File: config.mk
export PLATFORM = asap7
export DESIGN_NAME = reaction_delay_timer
export DESIGN_NICKNAME = d
export VERILOG_FILES = /design/src/rtl/reaction_delay_timer.sv
export SDC_FILE = /design/constraint.sdc
export NUM_CORES = 1
export LEC_CHECK = 0
export ABC_AREA = 1
export BUFFER_PORTS_ARGS = -buffer_cell BUFx2_ASAP7_75t_R
export CAP_MARGIN = 20
export CORE_ASPECT_RATIO = 0.6
export CORE_MARGIN = 1
export CORE_UTILIZATION = 35
export CORNER = BC
export CTS_CLUSTER_DIAMETER = 15
export DETAILED_ROUTE_END_ITERATION = 8
export MAX_ROUTING_LAYER = M5
export PLACE_DENSITY = 0.65
export SLEW_MARGIN = 20
export SYNTH_ARGS = -nofsm -noshare
export SYNTH_HDL_FRONTEND = slang
export SYNTH_SLANG_ARGS = --single-unit
File: constraint.sdc
# times in ps, capacitances in fF
create_clock -name clk -period 645 [get_ports clk]
set_clock_uncertainty 15 [all_clocks]
set_input_delay 32.25 -clock clk [delete_from_list [all_inputs] [get_ports clk]]
set_output_delay 32.25 -clock clk [all_outputs]
set_load 2 [all_outputs]
File: src/rtl/reaction_delay_timer.sv
// ---------------------------------------------------------------------------
// reaction_delay_timer: random start delay countdown, then reaction time in ms
// Optional macro FALSE_START_DETECT_EN adds false_start (react during COUNT)
// Revision: 1.0
// ---------------------------------------------------------------------------
`timescale 1ns/1ps
`default_nettype none

module reaction_delay_timer #(
  parameter int LFSR_W    = 14,
  parameter int MIN_DELAY = 250,
  parameter int RT_W      = 14
) (
  input  logic              clk,
  input  logic              rst,
  input  logic              tick,
  input  logic              start_delay,
  input  logic [LFSR_W-1:0] lfsr_value,
  input  logic              react,
  output logic              timeout,
  output logic              busy,
  output logic [RT_W-1:0]   reaction_ms,
  output logic              valid
`ifdef FALSE_START_DETECT_EN
  ,
  output logic              false_start
`endif
);

  typedef enum logic [2:0] {
    IDLE       = 3'd0,
    COUNT      = 3'd1,
    LIGHTS_OUT = 3'd2,
    MEASURE    = 3'd3,
    DONE       = 3'd4
  } state_t;

  localparam logic [LFSR_W-1:0] MIN_D  = LFSR_W'(MIN_DELAY);
  localparam logic [RT_W-1:0]   RT_MAX = '1;

  state_t              state, state_n;
  logic                start_q;
  logic [LFSR_W-1:0]   delay_cnt, delay_n;
  logic [RT_W-1:0]     rt_cnt, rt_n, reaction_n;
  logic                timeout_n, valid_n;
  logic                lo_tick, lo_tick_n;
  logic                start_rise;
  logic                fs_abort;
  logic [LFSR_W-1:0]   delay_load;
  logic [RT_W-1:0]     rt_inc;

  assign start_rise = start_delay & ~start_q;
  assign delay_load = (lfsr_value < MIN_D) ? MIN_D : lfsr_value;
  assign rt_inc     = (rt_cnt == RT_MAX) ? rt_cnt : rt_cnt + 1'b1;
  assign busy       = (state != IDLE) && (state != DONE);

`ifdef FALSE_START_DETECT_EN
  logic fs_n;
  assign fs_abort = react;
`else
  assign fs_abort = 1'b0;
`endif

  always_comb begin
    state_n    = state;
    delay_n    = delay_cnt;
    rt_n       = rt_cnt;
    reaction_n = reaction_ms;
    timeout_n  = timeout;
    valid_n    = 1'b0;
    lo_tick_n  = lo_tick;
`ifdef FALSE_START_DETECT_EN
    fs_n       = false_start;
`endif
    case (state)
      IDLE: begin
        if (start_rise) begin
          delay_n = delay_load;
          state_n = COUNT;
`ifdef FALSE_START_DETECT_EN
          fs_n    = 1'b0;
`endif
        end
      end
      COUNT: begin
        if (fs_abort) begin
          reaction_n = RT_MAX;
          valid_n    = 1'b1;
          delay_n    = '0;
          state_n    = DONE;
`ifdef FALSE_START_DETECT_EN
          fs_n       = 1'b1;
`endif
        end else if (tick) begin
          if (delay_cnt <= LFSR_W'(1)) begin
            delay_n   = '0;
            timeout_n = 1'b1;
            rt_n      = '0;
            lo_tick_n = 1'b0;
            state_n   = LIGHTS_OUT;
          end else begin
            delay_n = delay_cnt - 1'b1;
          end
        end
      end
      LIGHTS_OUT, MEASURE: begin
        if (react) begin
          reaction_n = rt_cnt;
          valid_n    = 1'b1;
          timeout_n  = 1'b0;
          state_n    = DONE;
        end else if (tick) begin
          rt_n = rt_inc;
          // timeout survives the first tick after entry and drops on the second
          if (state == LIGHTS_OUT) begin
            if (lo_tick) begin
              timeout_n = 1'b0;
              state_n   = MEASURE;
            end else begin
              lo_tick_n = 1'b1;
            end
          end
        end
      end
      DONE: begin
        if (!react && !start_delay) state_n = IDLE;
      end
      default: state_n = IDLE;
    endcase
  end

  always_ff @(posedge clk) begin
    if (rst) begin
      state       <= IDLE;
      start_q     <= 1'b0;
      delay_cnt   <= '0;
      rt_cnt      <= '0;
      reaction_ms <= '0;
      timeout     <= 1'b0;
      valid       <= 1'b0;
      lo_tick     <= 1'b0;
`ifdef FALSE_START_DETECT_EN
      false_start <= 1'b0;
`endif
    end else begin
      state       <= state_n;
      start_q     <= start_delay;
      delay_cnt   <= delay_n;
      rt_cnt      <= rt_n;
      reaction_ms <= reaction_n;
      timeout     <= timeout_n;
      valid       <= valid_n;
      lo_tick     <= lo_tick_n;
`ifdef FALSE_START_DETECT_EN
      false_start <= fs_n;
`endif
    end
  end

endmodule

`default_nettype wire

# ---- After elaboration in Yosys (flattened, before gate mapping)
# Index checks and enable logic that the tools add are counted.
dict set report word_totals {
  register_bits 49
  wordCells 82
  memories 0
  latch_bits 0
  inputBits 19
  rom_bits 0
  mem_bits_rw 0
  out_inout_bits 17
}
dict set report op_classes {
  add_sub_neg 2
  shift 0
  n_mul 0
  n_eq_ne 17
  bitwise 3
  magnitude_cmp 2
  n_mux 34
  n_div 0
  n_reduce_logical 16
}
# cell n
set ops {}
lappend ops {{two-way mux 14 bit} 9}
lappend ops {{one-hot mux 14 bit (2 select lines)} 2}
lappend ops {{two-way mux 3 bit} 8}
lappend ops {{AND reduction 6 bit} 3}
lappend ops {{!= test 2 bit, second input constant} 8}
lappend ops {{adder 14 x 1 -> 14 bit, second input constant} 1}
lappend ops {{== test 14 bit, second input constant} 1}
lappend ops {{less-or-equal comparator 14 x 1 -> 1 bit, second input constant} 1}
lappend ops {{less-than comparator 14 x 8 -> 1 bit, second input constant} 1}
lappend ops {{subtractor 14 x 1 -> 14 bit, second input constant} 1}
lappend ops {{two-way mux 1 bit} 12}
lappend ops {{!= test 3 bit, second input constant} 4}
lappend ops {{one-hot mux 3 bit (4 select lines)} 1}
lappend ops {{AND reduction 7 bit} 1}
lappend ops {{== test 3 x 2 -> 1 bit, second input constant} 2}
lappend ops {{one-hot mux 1 bit (2 select lines)} 2}
lappend ops {{nonzero test 2 bit} 2}
lappend ops {{OR reduction 2 bit} 2}
lappend ops {{== test 3 x 1 -> 1 bit, second input constant} 1}
lappend ops {{== test 3 bit, second input constant} 1}
lappend ops {{logical NOT 3 bit} 1}
lappend ops {{AND reduction 3 bit} 1}
lappend ops {{nonzero test 3 bit} 1}
lappend ops {{logical AND 1 bit} 2}
lappend ops {{other kinds (4)} 6}

# ---- Depth between registers and ports, before layout
# Gate-level depths: netlist (run 1).
dict set report logic_depth {
  depth_word 5
  ltp_mapped 10
  depth_no_buf 8
}

# ---- Least setup slack after synthesis (run 1)
# Ideal clock, no wire load.
dict set report synth_path {
  path_kind {reg2reg}
  startpoint {reg delay_cnt[4]}
  endpoint {reg rt_cnt[12]}
  setup_ps 11.6
  slack_ps 416.1
  required_ps 618.4
  path_buffers 1
  path_stages_with_launch 10
  arrival_ps 202.3
  period_less_slack_ps 228.9
  cell_sequence {DFFHQNx1 NAND2x2 NOR2x1 NAND2x1 OAI21x1 NAND2x2 NOR2x2 BUFx6f NAND2x1 AOI21x1}
}
dict set report synth_between {
  elab_chain_len 3
}
# item line_no
set synth_rtl {}
lappend synth_rtl {{start: declaration} 43} ;# logic [LFSR_W-1:0] delay_cnt, delay_n;
lappend synth_rtl {{start signal: assignment} 148} ;# delay_cnt <= delay_n;
lappend synth_rtl {{less-or-equal comparator 14 x 1 -> 1 bit} 95} ;# if (delay_cnt <= LFSR_W'(1)) begin
lappend synth_rtl {{!= test 2 bit (no source line)} --}
lappend synth_rtl {{AND reduction 6 bit (no source line)} --}
lappend synth_rtl {{end signal: assignment} 149} ;# rt_cnt <= rt_n;
lappend synth_rtl {{end: declaration} 44} ;# logic [RT_W-1:0] rt_cnt, rt_n, reaction_n;
# No other way between the ends.
# A chain may end at the register's enable or synchronous reset.

# ---- Worst setup path after layout (run 1)
dict set report layout_path {
  startpoint {reg state[1]}
  endpoint {reg rt_cnt[11]}
}
dict set report layout_between {
  elab_chain_len 4
  word_cells_on_any_way 12
  cone_classes {8 x eq/ne; 1 x mux; 3 x reduce/logical}
}
# item line_no
set layout_rtl {}
lappend layout_rtl {{start: declaration} 41} ;# state_t state, state_n;
lappend layout_rtl {{start signal: assignment} 146} ;# state <= state_n;
lappend layout_rtl {{== test 3 x 2 -> 1 bit} 75} ;# case (state)
lappend layout_rtl {{OR reduction 2 bit} 75}
lappend layout_rtl {{!= test 2 bit (no source line) / nonzero test 2 bit (equally long branches)} --}
lappend layout_rtl {{AND reduction 6 bit (no source line)} --}
# Several ways; a longest one is shown, not always the timed one.

==> results.json, run 1 <==
{
  "layout-drive-gt1-share": 0.3013,
  "synth_fa_ha_area_frac": 0,
  "fin_nets": 476,
  "fin_tns_setup_ps": 0,
  "antenna_cells": 0,
  "start_kind": "flop",
  "cts_tree": "built",
  "postLayoutCellArea_sq_um": 52.97,
  "finalCritPeriodShare": 0.5484,
  "yosys_warnings": 1,
  "m3WireLength_microns": 373,
  "cp.required_ps": 673,
  "tightest_slew_ps": 137.2,
  "max_freq_ghz": 2.827,
  "io_pins": 36,
  "finalSetupViolations": 0,
  "hp-class": "input port to flop",
  "numCtsBuffers": 5,
  "netlist_area_sq_um": 46.69,
  "cts_setup_buffers": 0,
  "yosysUniqueCellTypes": 27,
  "initial_core_util": 0.3639,
  "finalWeightedCongestion": 0.6066,
  "postCtsHoldBufs": 26,
  "port_buffers": 35,
  "drc": 0,
  "synth_nets": 421,
  "core_area_sq_um": 128.3,
  "finalCriticalPeriod_ps": 353.7,
  "layout_common_cells": "BUFx2 (61), INVx1 (60), NAND2x1 (52), DFFHQNx1 (49), AOI21x1 (42)",
  "vdd_drop_max_mv": 1.990,
  "placed_area_sq_um": 49.98,
  "timing_max_transition_violations_final": 0,
  "rsz0062_at_grt": "no",
  "dp_hpwl_microns": 698.3,
  "status": "complete, no violations",
  "finalHoldViolCount": 0,
  "p_leak_nw": 32.32,
  "ant_nets": 0,
  "totalWireLength_microns": 930,
  "die_h_microns": 10.95,
  "synthXorXnorAreaFrac": 0.01718,
  "via_per_inst": 6.588,
  "final_common_cell": "BUFx2",
  "grt_pass1_wl_microns": 1508,
  "ys_seq_area_frac": 0.3061,
  "row_count": 32,
  "clk_path_buf_depth": 2,
  "grt_use_total": 0.08117,
  "critical_path.max_fanout": 16,
  "wl_m2_microns": 457,
  "synth-seq-cells": 49,
  "dieArea_sq_um": 185.1,
  "htreeDepth": 2,
  "wl_m4_microns": 70,
  "powerDensity_nw_per_um2": 9878,
  "cts_root_buf": "BUFx4",
  "grt_pass1_vias": 3212,
  "timing.slew.headroom": 0.5712,
  "grt_max_degree": 31,
  "hold_ws_ps": 8.014,
  "timing_worst_setup_path_type": "flop to flop",
  "worstPathArrival_ps": 381,
  "fillCellCount": 654,
  "synth_compound_area_frac": 0.3314,
  "vias": 3439,
  "clock-sinks": 49,
  "syn_to_final_growth_pct": 13.46,
  "grt-ovfl-total": 0,
  "synth_cells": 402,
  "die_width_microns": 16.91,
  "cts_resized": 0,
  "clkSlewWorstSetupHoldPaths_ps": 25,
  "synth_simple_gate_area_share": 0.2614,
  "first_pass_iters": 3,
  "drt_iter0_drc": 80,
  "syn_area_per_cell_sq_um": 0.1161,
  "synth_comb_area_leader": "compound AO/OA/AOI/OAI gates",
  "clk_latency_ps": 46,
  "cap_violations": 0,
  "worstSetupEndpointType": "flop",
  "wl_per_cell_microns": 1.782
}
## metal layers
layer	track usage	vias to the layer above	part of all wire
M5	0.01597	0	0.030
M3	0.1036	137	0.40
M2	0.1682	1858	0.49
M4	0.01919	31	0.075
M7	-	-	0
M6	-	0	0
M1	-	1413	-
## state kept, by name, summed over array words and instances, names as in the netlist
name	cells
start_q	1
delay_cnt	14
timeout	1
state	3
reaction_ms	14
valid	1
lo_tick	1
rt_cnt	14
## kinds of logic (layout without fill, tap and decap cells)
family | Yosys count | count (layout)
and+or+nand+nor | 130 | 130
xor gates and xnor gates | 5 | 5
DFF | 49 | 49
AOI/OAI and AO/OA | 142 | 142
buffers and inverters | 76 | 132
## cells in the mapped netlist
| library cell | number | area [sq um] |
|---|---|---|
| BUFx4f | 2 | 0.2333 |
| BUFx6f | 1 | 0.1458 |
| AO31x2 | 1 | 0.2333 |
| OR3x1 | 1 | 0.08748 |
| OA211x2 | 2 | 0.2333 |
| AO21x1 | 23 | 2.012 |
| OR4x1 | 3 | 0.3062 |
| INVx2 | 3 | 0.1750 |
| OA21x2 | 41 | 4.184 |
| AND2x4 | 1 | 0.1458 |
| INVx1 | 60 | 2.624 |
| BUFx2 | 9 | 0.6561 |
| AND2x2 | 10 | 0.8748 |
| NOR2x2 | 2 | 0.2916 |
| NAND2x1 | 52 | 4.549 |
| XOR2x2 | 5 | 0.8019 |
| BUFx3 | 1 | 0.08748 |
| OAI21x1 | 32 | 3.732 |
| NAND3x1 | 3 | 0.4811 |
| DFFHQNx1 | 49 | 14.29 |
| AOI21x1 | 42 | 4.899 |
| AND3x1 | 14 | 1.225 |
| AND4x1 | 1 | 0.1021 |
| NAND2x2 | 4 | 0.5832 |
| NOR3x1 | 2 | 0.3208 |
| AOI211x1 | 1 | 0.1750 |
| NOR2x1 | 37 | 3.237 |
## critical path, stage by stage, from the launching register on
cell      delay, ps
DFFHQNx1         51
INVx1            22
AND3x1           51
INVx1            53
OAI21x1          56
NOR2x2           57
NAND2x1          25
AOI21x1           9
## metrics by stage
stage	util	power, mW	setup WS [ps]	cells
2_1_floorplan	-	0.4256	416.1	402
3_3_place_gp	0.3895	0.4511	304.7	488
3_5_place_dp	0.3895	0.4533	293.7	488
4_1_cts	0.4128	0.5244	297.4	522
5_1_grt	0.4128	0.5425	276.3	522
6_report	0.4128	0.5232	291.3	522
## where the power goes
part	internal [mW]	switching (mW)
Clock	0.0240	0.0474
Combinational	0.112	0.166
Sequential	0.151	0.0230
Total	0.287	0.236
## final timing paths
check                          endpoint                        from  slack (ps)  cells after the start
max             rt_cnt[11]$_SDFFE_PP0P_       state[1]$_SDFFE_PP0P_         291                      7
min                    valid$_SDFF_PP0_                       react           8                      4
max reg2reg     rt_cnt[11]$_SDFFE_PP0P_       state[1]$_SDFFE_PP0P_         291                      7
min reg2reg  delay_cnt[13]$_SDFFE_PP0P_  delay_cnt[13]$_SDFFE_PP0P_          31                      2
## cell type report
class	count	area, sq um	area share
tap	64	1.866	0.03523
clock inverter	3	0.5832	0.01101
clock buffer	5	0.5103	0.009634
timing repair buffer	61	4.447	0.08395
sequential	49	14.29	0.2697
multi-input combinational	277	28.47	0.5376
inverter	63	2.799	0.05285
Power figures use the tool's default switching activity.
==> run 2: changes to the inputs <==
--- a/config.mk
+++ b/config.mk
@@ -5,7 +5,7 @@
 export SDC_FILE = /design/constraint.sdc
 export NUM_CORES = 1
 export LEC_CHECK = 0
-export ABC_AREA = 1
+export ABC_AREA = 0
 export BUFFER_PORTS_ARGS = -buffer_cell BUFx2_ASAP7_75t_R
 export CAP_MARGIN = 20
 export CORE_ASPECT_RATIO = 0.6
@@ -15,7 +15,7 @@
 export CTS_CLUSTER_DIAMETER = 15
 export DETAILED_ROUTE_END_ITERATION = 8
 export MAX_ROUTING_LAYER = M5
-export PLACE_DENSITY = 0.65
+export PLACE_DENSITY = 0.67
 export SLEW_MARGIN = 20
 export SYNTH_ARGS = -nofsm -noshare
 export SYNTH_HDL_FRONTEND = slang
==> constraint.sdc (replaced) <==
# times in ps, capacitances in fF
create_clock -name clk -period 300 [get_ports clk]
set_clock_uncertainty 15 [all_clocks]
set_input_delay 15 -clock clk [delete_from_list [all_inputs] [get_ports clk]]
set_output_delay 15 -clock clk [all_outputs]
set_load 2 [all_outputs]
==> results.json, run 2 <==
{
  "status": "complete, no violations",
  "r2r_end": "delay_cnt[5]$_SDFFE_PP0P_",
  "postLayoutCellArea_sq_um": 47.71,
  "yosysUniqueCellTypes": 34,
  "finalHoldViolCount": 0,
  "layout_common_cells": "BUFx2 (67), DFFHQNx1 (49), INVx1 (48), NAND2x1 (28), OA211x2 (22)",
  "dr.max_layer_used": "M5",
  "layout-drive-gt1-share": 0.3613,
  "wl_m4_microns": 106,
  "initial_core_util": 0.3630,
  "grt_pass1_vias": 2952,
  "row_count": 30,
  "fillCellCount": 523,
  "cts_tree": "built",
  "min_to": "delay_cnt[8]$_SDFFE_PP0P_",
  "first_pass_iters": 6,
  "cp.required_ps": 325,
  "fin_cells": 453,
  "start_kind": "flop",
  "drc": 0,
  "yosys_warnings": 1,
  "final_common_cell": "BUFx2",
  "dp_hpwl_microns": 644.9,
  "dieArea_sq_um": 165.2,
  "core_area_sq_um": 112.4,
  "ys_seq_area_frac": 0.3501,
  "rr_startpoint": "state[2]$_SDFFE_PP0P_",
  "syn_to_final_growth_pct": 16.90,
  "die_h_microns": 10.36,
  "cts_setup_buffers": 0,
  "synth_nets": 351,
  "placed_area_sq_um": 43.96,
  "timing_max_transition_violations_final": 0,
  "vias": 3368,
  "synth_area_leaders": "DFFHQNx1 (35%), OA211x2 (6.3%), NAND2x1 (6.0%), AO32x1 (5.7%), INVx1 (5.1%)",
  "path_depth": 6,
  "seqPwrFrac": 0.309,
  "critical_path.max_fanout": 12,
  "htreeDepth": 2,
  "max_freq_ghz": 4.058,
  "ys_async_sr_fraction": 0,
  "finalSetupViolations": 0,
  "cts_resized": 0,
  "fin_tns_setup_ps": 0,
  "antenna_cells": 0,
  "synth_cells": 332,
  "r2r_slack_ps": 54,
  "postCtsHoldBufs": 32,
  "wl_m2_microns": 382,
  "grt-ovfl-total": 0,
  "reg2regPathDepth": 6,
  "clk_path_buf_depth": 2,
  "cts_root_buf": "BUFx4",
  "m3WireLength_microns": 361,
  "crit_family": "compound AO/OA/AOI/OAI gates",
  "grt_use_total": 0.08533,
  "p_sw_frac": 0.3868,
  "top_regs": "delay_cnt x14, reaction_ms x14, rt_cnt x14",
  "synth_most_common_cell": "DFFHQNx1",
  "clk_latency_ps": 45,
  "netlist_area_sq_um": 40.81,
  "tightest_slew_ps": 110.3,
  "p_switching_mw": 0.4623,
  "worstPathCellList": "NAND2x1, AOI211x1, NOR2x2, OA211x2, AOI211x1, BUFx2",
  "cap_violations": 0,
  "ant_nets": 0,
  "synth_top_area_share": 0.3501,
  "clkPwrFrac": 0.180,
  "path_common_cell": "AOI211x1",
  "worstPathArrival_ps": 271,
  "timing_worst_setup_path_type": "flop to flop",
  "die_width_microns": 15.94,
  "grt_pass1_wl_microns": 1395,
  "hp-class": "input port to flop",
  "crit_path_top_delay_cell": "DFFHQNx1",
  "via_per_inst": 7.435,
  "grt_max_degree": 29,
  "wl_per_cell_microns": 1.956,
  "powerDensity_nw_per_um2": 25050,
  "yosysTopAreaCell": "DFFHQNx1",
  "slowest_delay_ps": 67,
  "synth-main-ff-cell": "DFFHQNx1",
  "finalCritPeriodShare": 0.8213,
  "p_leak_nw": 29.45,
  "timing.slew.headroom": 0.6553,
  "numCtsBuffers": 5,
  "totalWireLength_microns": 886,
  "rsz0062_at_grt": "no",
  "synth-seq-cells": 49,
  "clock-sinks": 49,
  "min_from": "lfsr_value[8]",
  "io_pins": 36,
  "vdd_drop_max_mv": 5.501,
  "syn_area_per_cell_sq_um": 0.1229,
  "report.power.total_mw": 1.195,
  "worstHoldPathCells": 5,
  "internal-power_mw": 0.7327,
  "critPathBufInv": 1,
  "synthTopCellsByCount": "DFFHQNx1 (49), INVx1 (48), NAND2x1 (28)",
  "drt_iter0_drc": 127,
  "combPwrFrac": 0.511,
  "finalCriticalPeriod_ps": 246.4,
  "finalWeightedCongestion": 0.6113,
  "dpl.cell_count": 413,
  "port_buffers": 35,
  "fin_nets": 411,
  "clkSlewWorstSetupHoldPaths_ps": 22,
  "worstSetupEndpointType": "flop"
}
## run 2: changes by cell type in the layout (fill, tap and decap cells not counted), sizes merged, moves of 23 or more
cell   before  now
OAI21      32    9
AOI21      42    1
NOR2       39   13
NAND2      56   28
OA21       41   12
## run 2: per-stage QoR
stage	hold WS, ps	setup WS, ps	utilization
after floorplan	2.959	80.33	-
final	2.162	53.60	0.4244
after global routing	1.590	48.11	0.4244
after CTS	0.8901	55.50	0.4244
after global placement	20.21	61.68	0.3911
after detailed placement	20.55	56.18	0.3911
## run 2: power by group through the flow
stage          logic [mW]  registers (mW)  clock network (mW)
3_3_place_gp        0.588           0.379                   0
3_5_place_dp        0.591           0.379                   0
5_1_grt             0.634           0.372               0.224
4_1_cts             0.606           0.368               0.218
6_report            0.610           0.370               0.215
2_1_floorplan       0.551           0.367                   0
## run 2: worst min-delay path: stages
cell	delay (ps)
BUFx2	10
BUFx2	13
BUFx2	12
AO32x1	12
AO32x1	13
## run 2: how the worst max path moves through the flow
stage | start | end | slack [ps]
2_1_floorplan | delay_cnt[1]$_SDFFE_PP0P_ | delay_cnt[11]$_SDFFE_PP0P_ | 80
3_3_place_gp | state[2]$_SDFFE_PP0P_ | rt_cnt[11]$_SDFFE_PP0P_ | 62
3_5_place_dp | state[2]$_SDFFE_PP0P_ | rt_cnt[11]$_SDFFE_PP0P_ | 56
4_1_cts | state[2]$_SDFFE_PP0P_ | delay_cnt[5]$_SDFFE_PP0P_ | 55
5_1_grt | state[2]$_SDFFE_PP0P_ | delay_cnt[5]$_SDFFE_PP0P_ | 48
6_report | state[2]$_SDFFE_PP0P_ | delay_cnt[5]$_SDFFE_PP0P_ | 54
## run 2: cells by family after synthesis
| kind of cell | count (synthesis) | share of synthesized area |
|---|---|---|
| compound gates | 90 | 0.2644 |
| xor+xnor | 2 | 0.007860 |
| buf+inv | 66 | 0.08825 |
| flops | 49 | 0.3501 |
| simple gates | 125 | 0.2894 |
## run 2: area by class of cell
type / instances / area (sq um) / share of cell area
clock buffers: 8 / 1.414 / 0.02965
inverters: 48 / 2.100 / 0.04401
repair buffers: 71 / 5.234 / 0.1097
flip-flops and latches: 49 / 14.29 / 0.2995
multi-input cells: 217 / 22.92 / 0.4804
well taps: 60 / 1.750 / 0.03667
## run 2: layer usage
layer  up-vias  global-route usage
M3         261              0.1068
M4          36             0.01966
M7           -                   -
M6           0                   -
M5           0             0.02323
M2        1753              0.1749
M1        1318                   -
==> run 3: changes to the inputs <==
--- a/config.mk
+++ b/config.mk
@@ -5,7 +5,7 @@
 export SDC_FILE = /design/constraint.sdc
 export NUM_CORES = 1
 export LEC_CHECK = 0
-export ABC_AREA = 0
+export ABC_AREA = 1
 export BUFFER_PORTS_ARGS = -buffer_cell BUFx2_ASAP7_75t_R
 export CAP_MARGIN = 20
 export CORE_ASPECT_RATIO = 0.6
@@ -15,7 +15,7 @@
 export CTS_CLUSTER_DIAMETER = 15
 export DETAILED_ROUTE_END_ITERATION = 8
 export MAX_ROUTING_LAYER = M5
-export PLACE_DENSITY = 0.67
+export PLACE_DENSITY = 0.65
 export SLEW_MARGIN = 20
 export SYNTH_ARGS = -nofsm -noshare
 export SYNTH_HDL_FRONTEND = slang
==> constraint.sdc (replaced) <==
# times in ps, capacitances in fF
create_clock -name clk -period 241 [get_ports clk]
set_clock_uncertainty 15 [all_clocks]
set_input_delay 12.05 -clock clk [delete_from_list [all_inputs] [get_ports clk]]
set_output_delay 12.05 -clock clk [all_outputs]
set_load 2 [all_outputs]
==> results.json, run 3 (same netlist as run 1, synthesis figures left out) <==
{
  "multi_input_area_sq_um": 28.47,
  "timing_max_transition_violations_final": 0,
  "p_switching_mw": 0.6259,
  "dieArea_sq_um": 185.1,
  "clkSlewWorstSetupHoldPaths_ps": 21,
  "grt-ovfl-total": 0,
  "initial_core_util": 0.3639,
  "r2r_slack_ps": 11,
  "cts_root_buf": "BUFx4",
  "final_common_cell": "BUFx2",
  "max_freq_ghz": 4.344,
  "start_kind": "flop",
  "finalSetupViolations": 0,
  "syn_to_final_growth_pct": 18.52,
  "p_sw_frac": 0.4358,
  "vias": 3621,
  "timing_worst_setup_path_type": "flop to flop",
  "drc": 0,
  "seq_area_sq_um": 14.32,
  "status": "complete, no violations",
  "clk_path_buf_depth": 2,
  "p_leak_nw": 34.80,
  "hp-class": "input port to flop",
  "die_h_microns": 10.95,
  "finalWeightedCongestion": 0.6567,
  "cp.required_ps": 262,
  "clock-sinks": 49,
  "timing.slew.headroom": 0.6538,
  "numCtsBuffers": 5,
  "first_pass_iters": 3,
  "totalWireLength_microns": 967,
  "wl_m4_microns": 86,
  "ant_nets": 0,
  "drt_iter0_drc": 35,
  "powerDensity_nw_per_um2": 25960,
  "final_core_util": 0.4313,
  "seqPwrFrac": 0.325,
  "rsz0062_at_grt": "no",
  "die_width_microns": 16.91,
  "m3WireLength_microns": 404,
  "finalHoldViolCount": 0,
  "top_regs": "delay_cnt x14, reaction_ms x14, rt_cnt x14",
  "combPwrFrac": 0.560,
  "port_buffers": 35,
  "wl_per_cell_microns": 1.739,
  "finalCritPeriodShare": 0.9551,
  "vdd_drop_max_mv": 5.715,
  "core_area_sq_um": 128.3,
  "hold_ws_ps": 1.469,
  "via_per_inst": 6.513,
  "clk_latency_ps": 44,
  "layout-drive-gt1-share": 0.3537,
  "worstSetupEndpointType": "flop",
  "row_count": 32,
  "grt_max_degree": 30,
  "clkPwrFrac": 0.115,
  "antenna_cells": 0,
  "grt_use_total": 0.08663,
  "worstPathArrival_ps": 251,
  "cts_tree": "built",
  "htreeDepth": 2,
  "tightest_slew_ps": 110.8,
  "internal-power_mw": 0.8104,
  "grt_pass1_vias": 3418,
  "fillCellCount": 627,
  "wl_m2_microns": 442,
  "io_pins": 36,
  "layout_common_cells": "BUFx2 (84), INVx1 (60), NAND2x1 (52), DFFHQNx1 (47), AOI21x1 (42)",
  "finalCriticalPeriod_ps": 230.2,
  "dp_hpwl_microns": 724,
  "critical_path.max_fanout": 8,
  "fin_nets": 510,
  "grt_pass1_wl_microns": 1611,
  "fin_tns_setup_ps": 0,
  "cap_violations": 0
}
==> run 3: cell types whose count changed in the layout (fill, tap and decap cells not counted), sizes merged, moves of 14 or more <==
cell   delta
AOI21    +41
OA21     +29
NAND2    +28
NOR2     +26
BUF      +24
OAI21    +23
AO32     -20
OA211    -20
INV      +15
OR3      -14
==> run 3: path summary, 6_finish.rpt <==
path / startpoint / end / cells after the start
min reg2reg: delay_cnt[13]$_SDFFE_PP0P_ / delay_cnt[13]$_SDFFE_PP0P_ / 2
max: delay_cnt[9]$_SDFFE_PP0P_ / delay_cnt[12]$_SDFFE_PP0P_ / 10
min: react / valid$_SDFF_PP0_ / 5
max reg2reg: delay_cnt[9]$_SDFFE_PP0P_ / delay_cnt[12]$_SDFFE_PP0P_ / 10
==> run 3: metal layers <==
metal  vias up  global-route usage  share of wire
M1        1481                   -              -
M2        1918              0.1734           0.46
M6           0                   -              0
M7           -                   -              0
M3         183              0.1133           0.42
M4          39             0.02026          0.089
M5           0             0.02041          0.034
==> run 3: layout make-up <==
cell class,instances,share of cell area
tap,64,0.03373
clock buffer,8,0.01318
inverter,63,0.05086
timing repair buffer,95,0.1289
multi-input combinational,277,0.5146
sequential,49,0.2588
==> run 3: repair_timing <==
item,4_1_cts,5_1_grt
resized for setup,0,3
hold buffers,46,0
setup endpoints to repair,0,1
hold endpoints to repair,32,0
setup buffers,0,0
==> run 3: worst max-delay path: stages, from the launching register on <==
cell and delay (ps):
DFFHQNx2 53, NAND2x1 17, NOR2x1 15, NAND2x1 12, OAI21x1 13, BUFx3 24
INVx3 18, AND2x2 18, OAI21x1 9, AOI21x1 8, BUFx2 16
==> run 3: power groups by stage <==
stage                     Clock, mW  Sequential [mW]  Combinational (mW)
after floorplan                   0            0.471               0.668
after global placement            0            0.477               0.759
after detailed placement          0            0.478               0.764
after CTS                     0.167            0.465               0.800
after global routing          0.177            0.470               0.840
final                         0.165            0.467               0.804
==> run 3: per-stage QoR <==
step | cell area (sq um) | power (mW) | setup WS (ps) | instances
detailed placement | 51.21 | 1.242 | 12.02 | 502
CTS | 55.29 | 1.432 | 5.944 | 556
global route | 55.33 | 1.487 | 5.202 | 556
global placement | 51.21 | 1.237 | 14.74 | 502
floorplan | 46.69 | 1.139 | 12.12 | 402
finish | 55.33 | 1.436 | 10.82 | 556
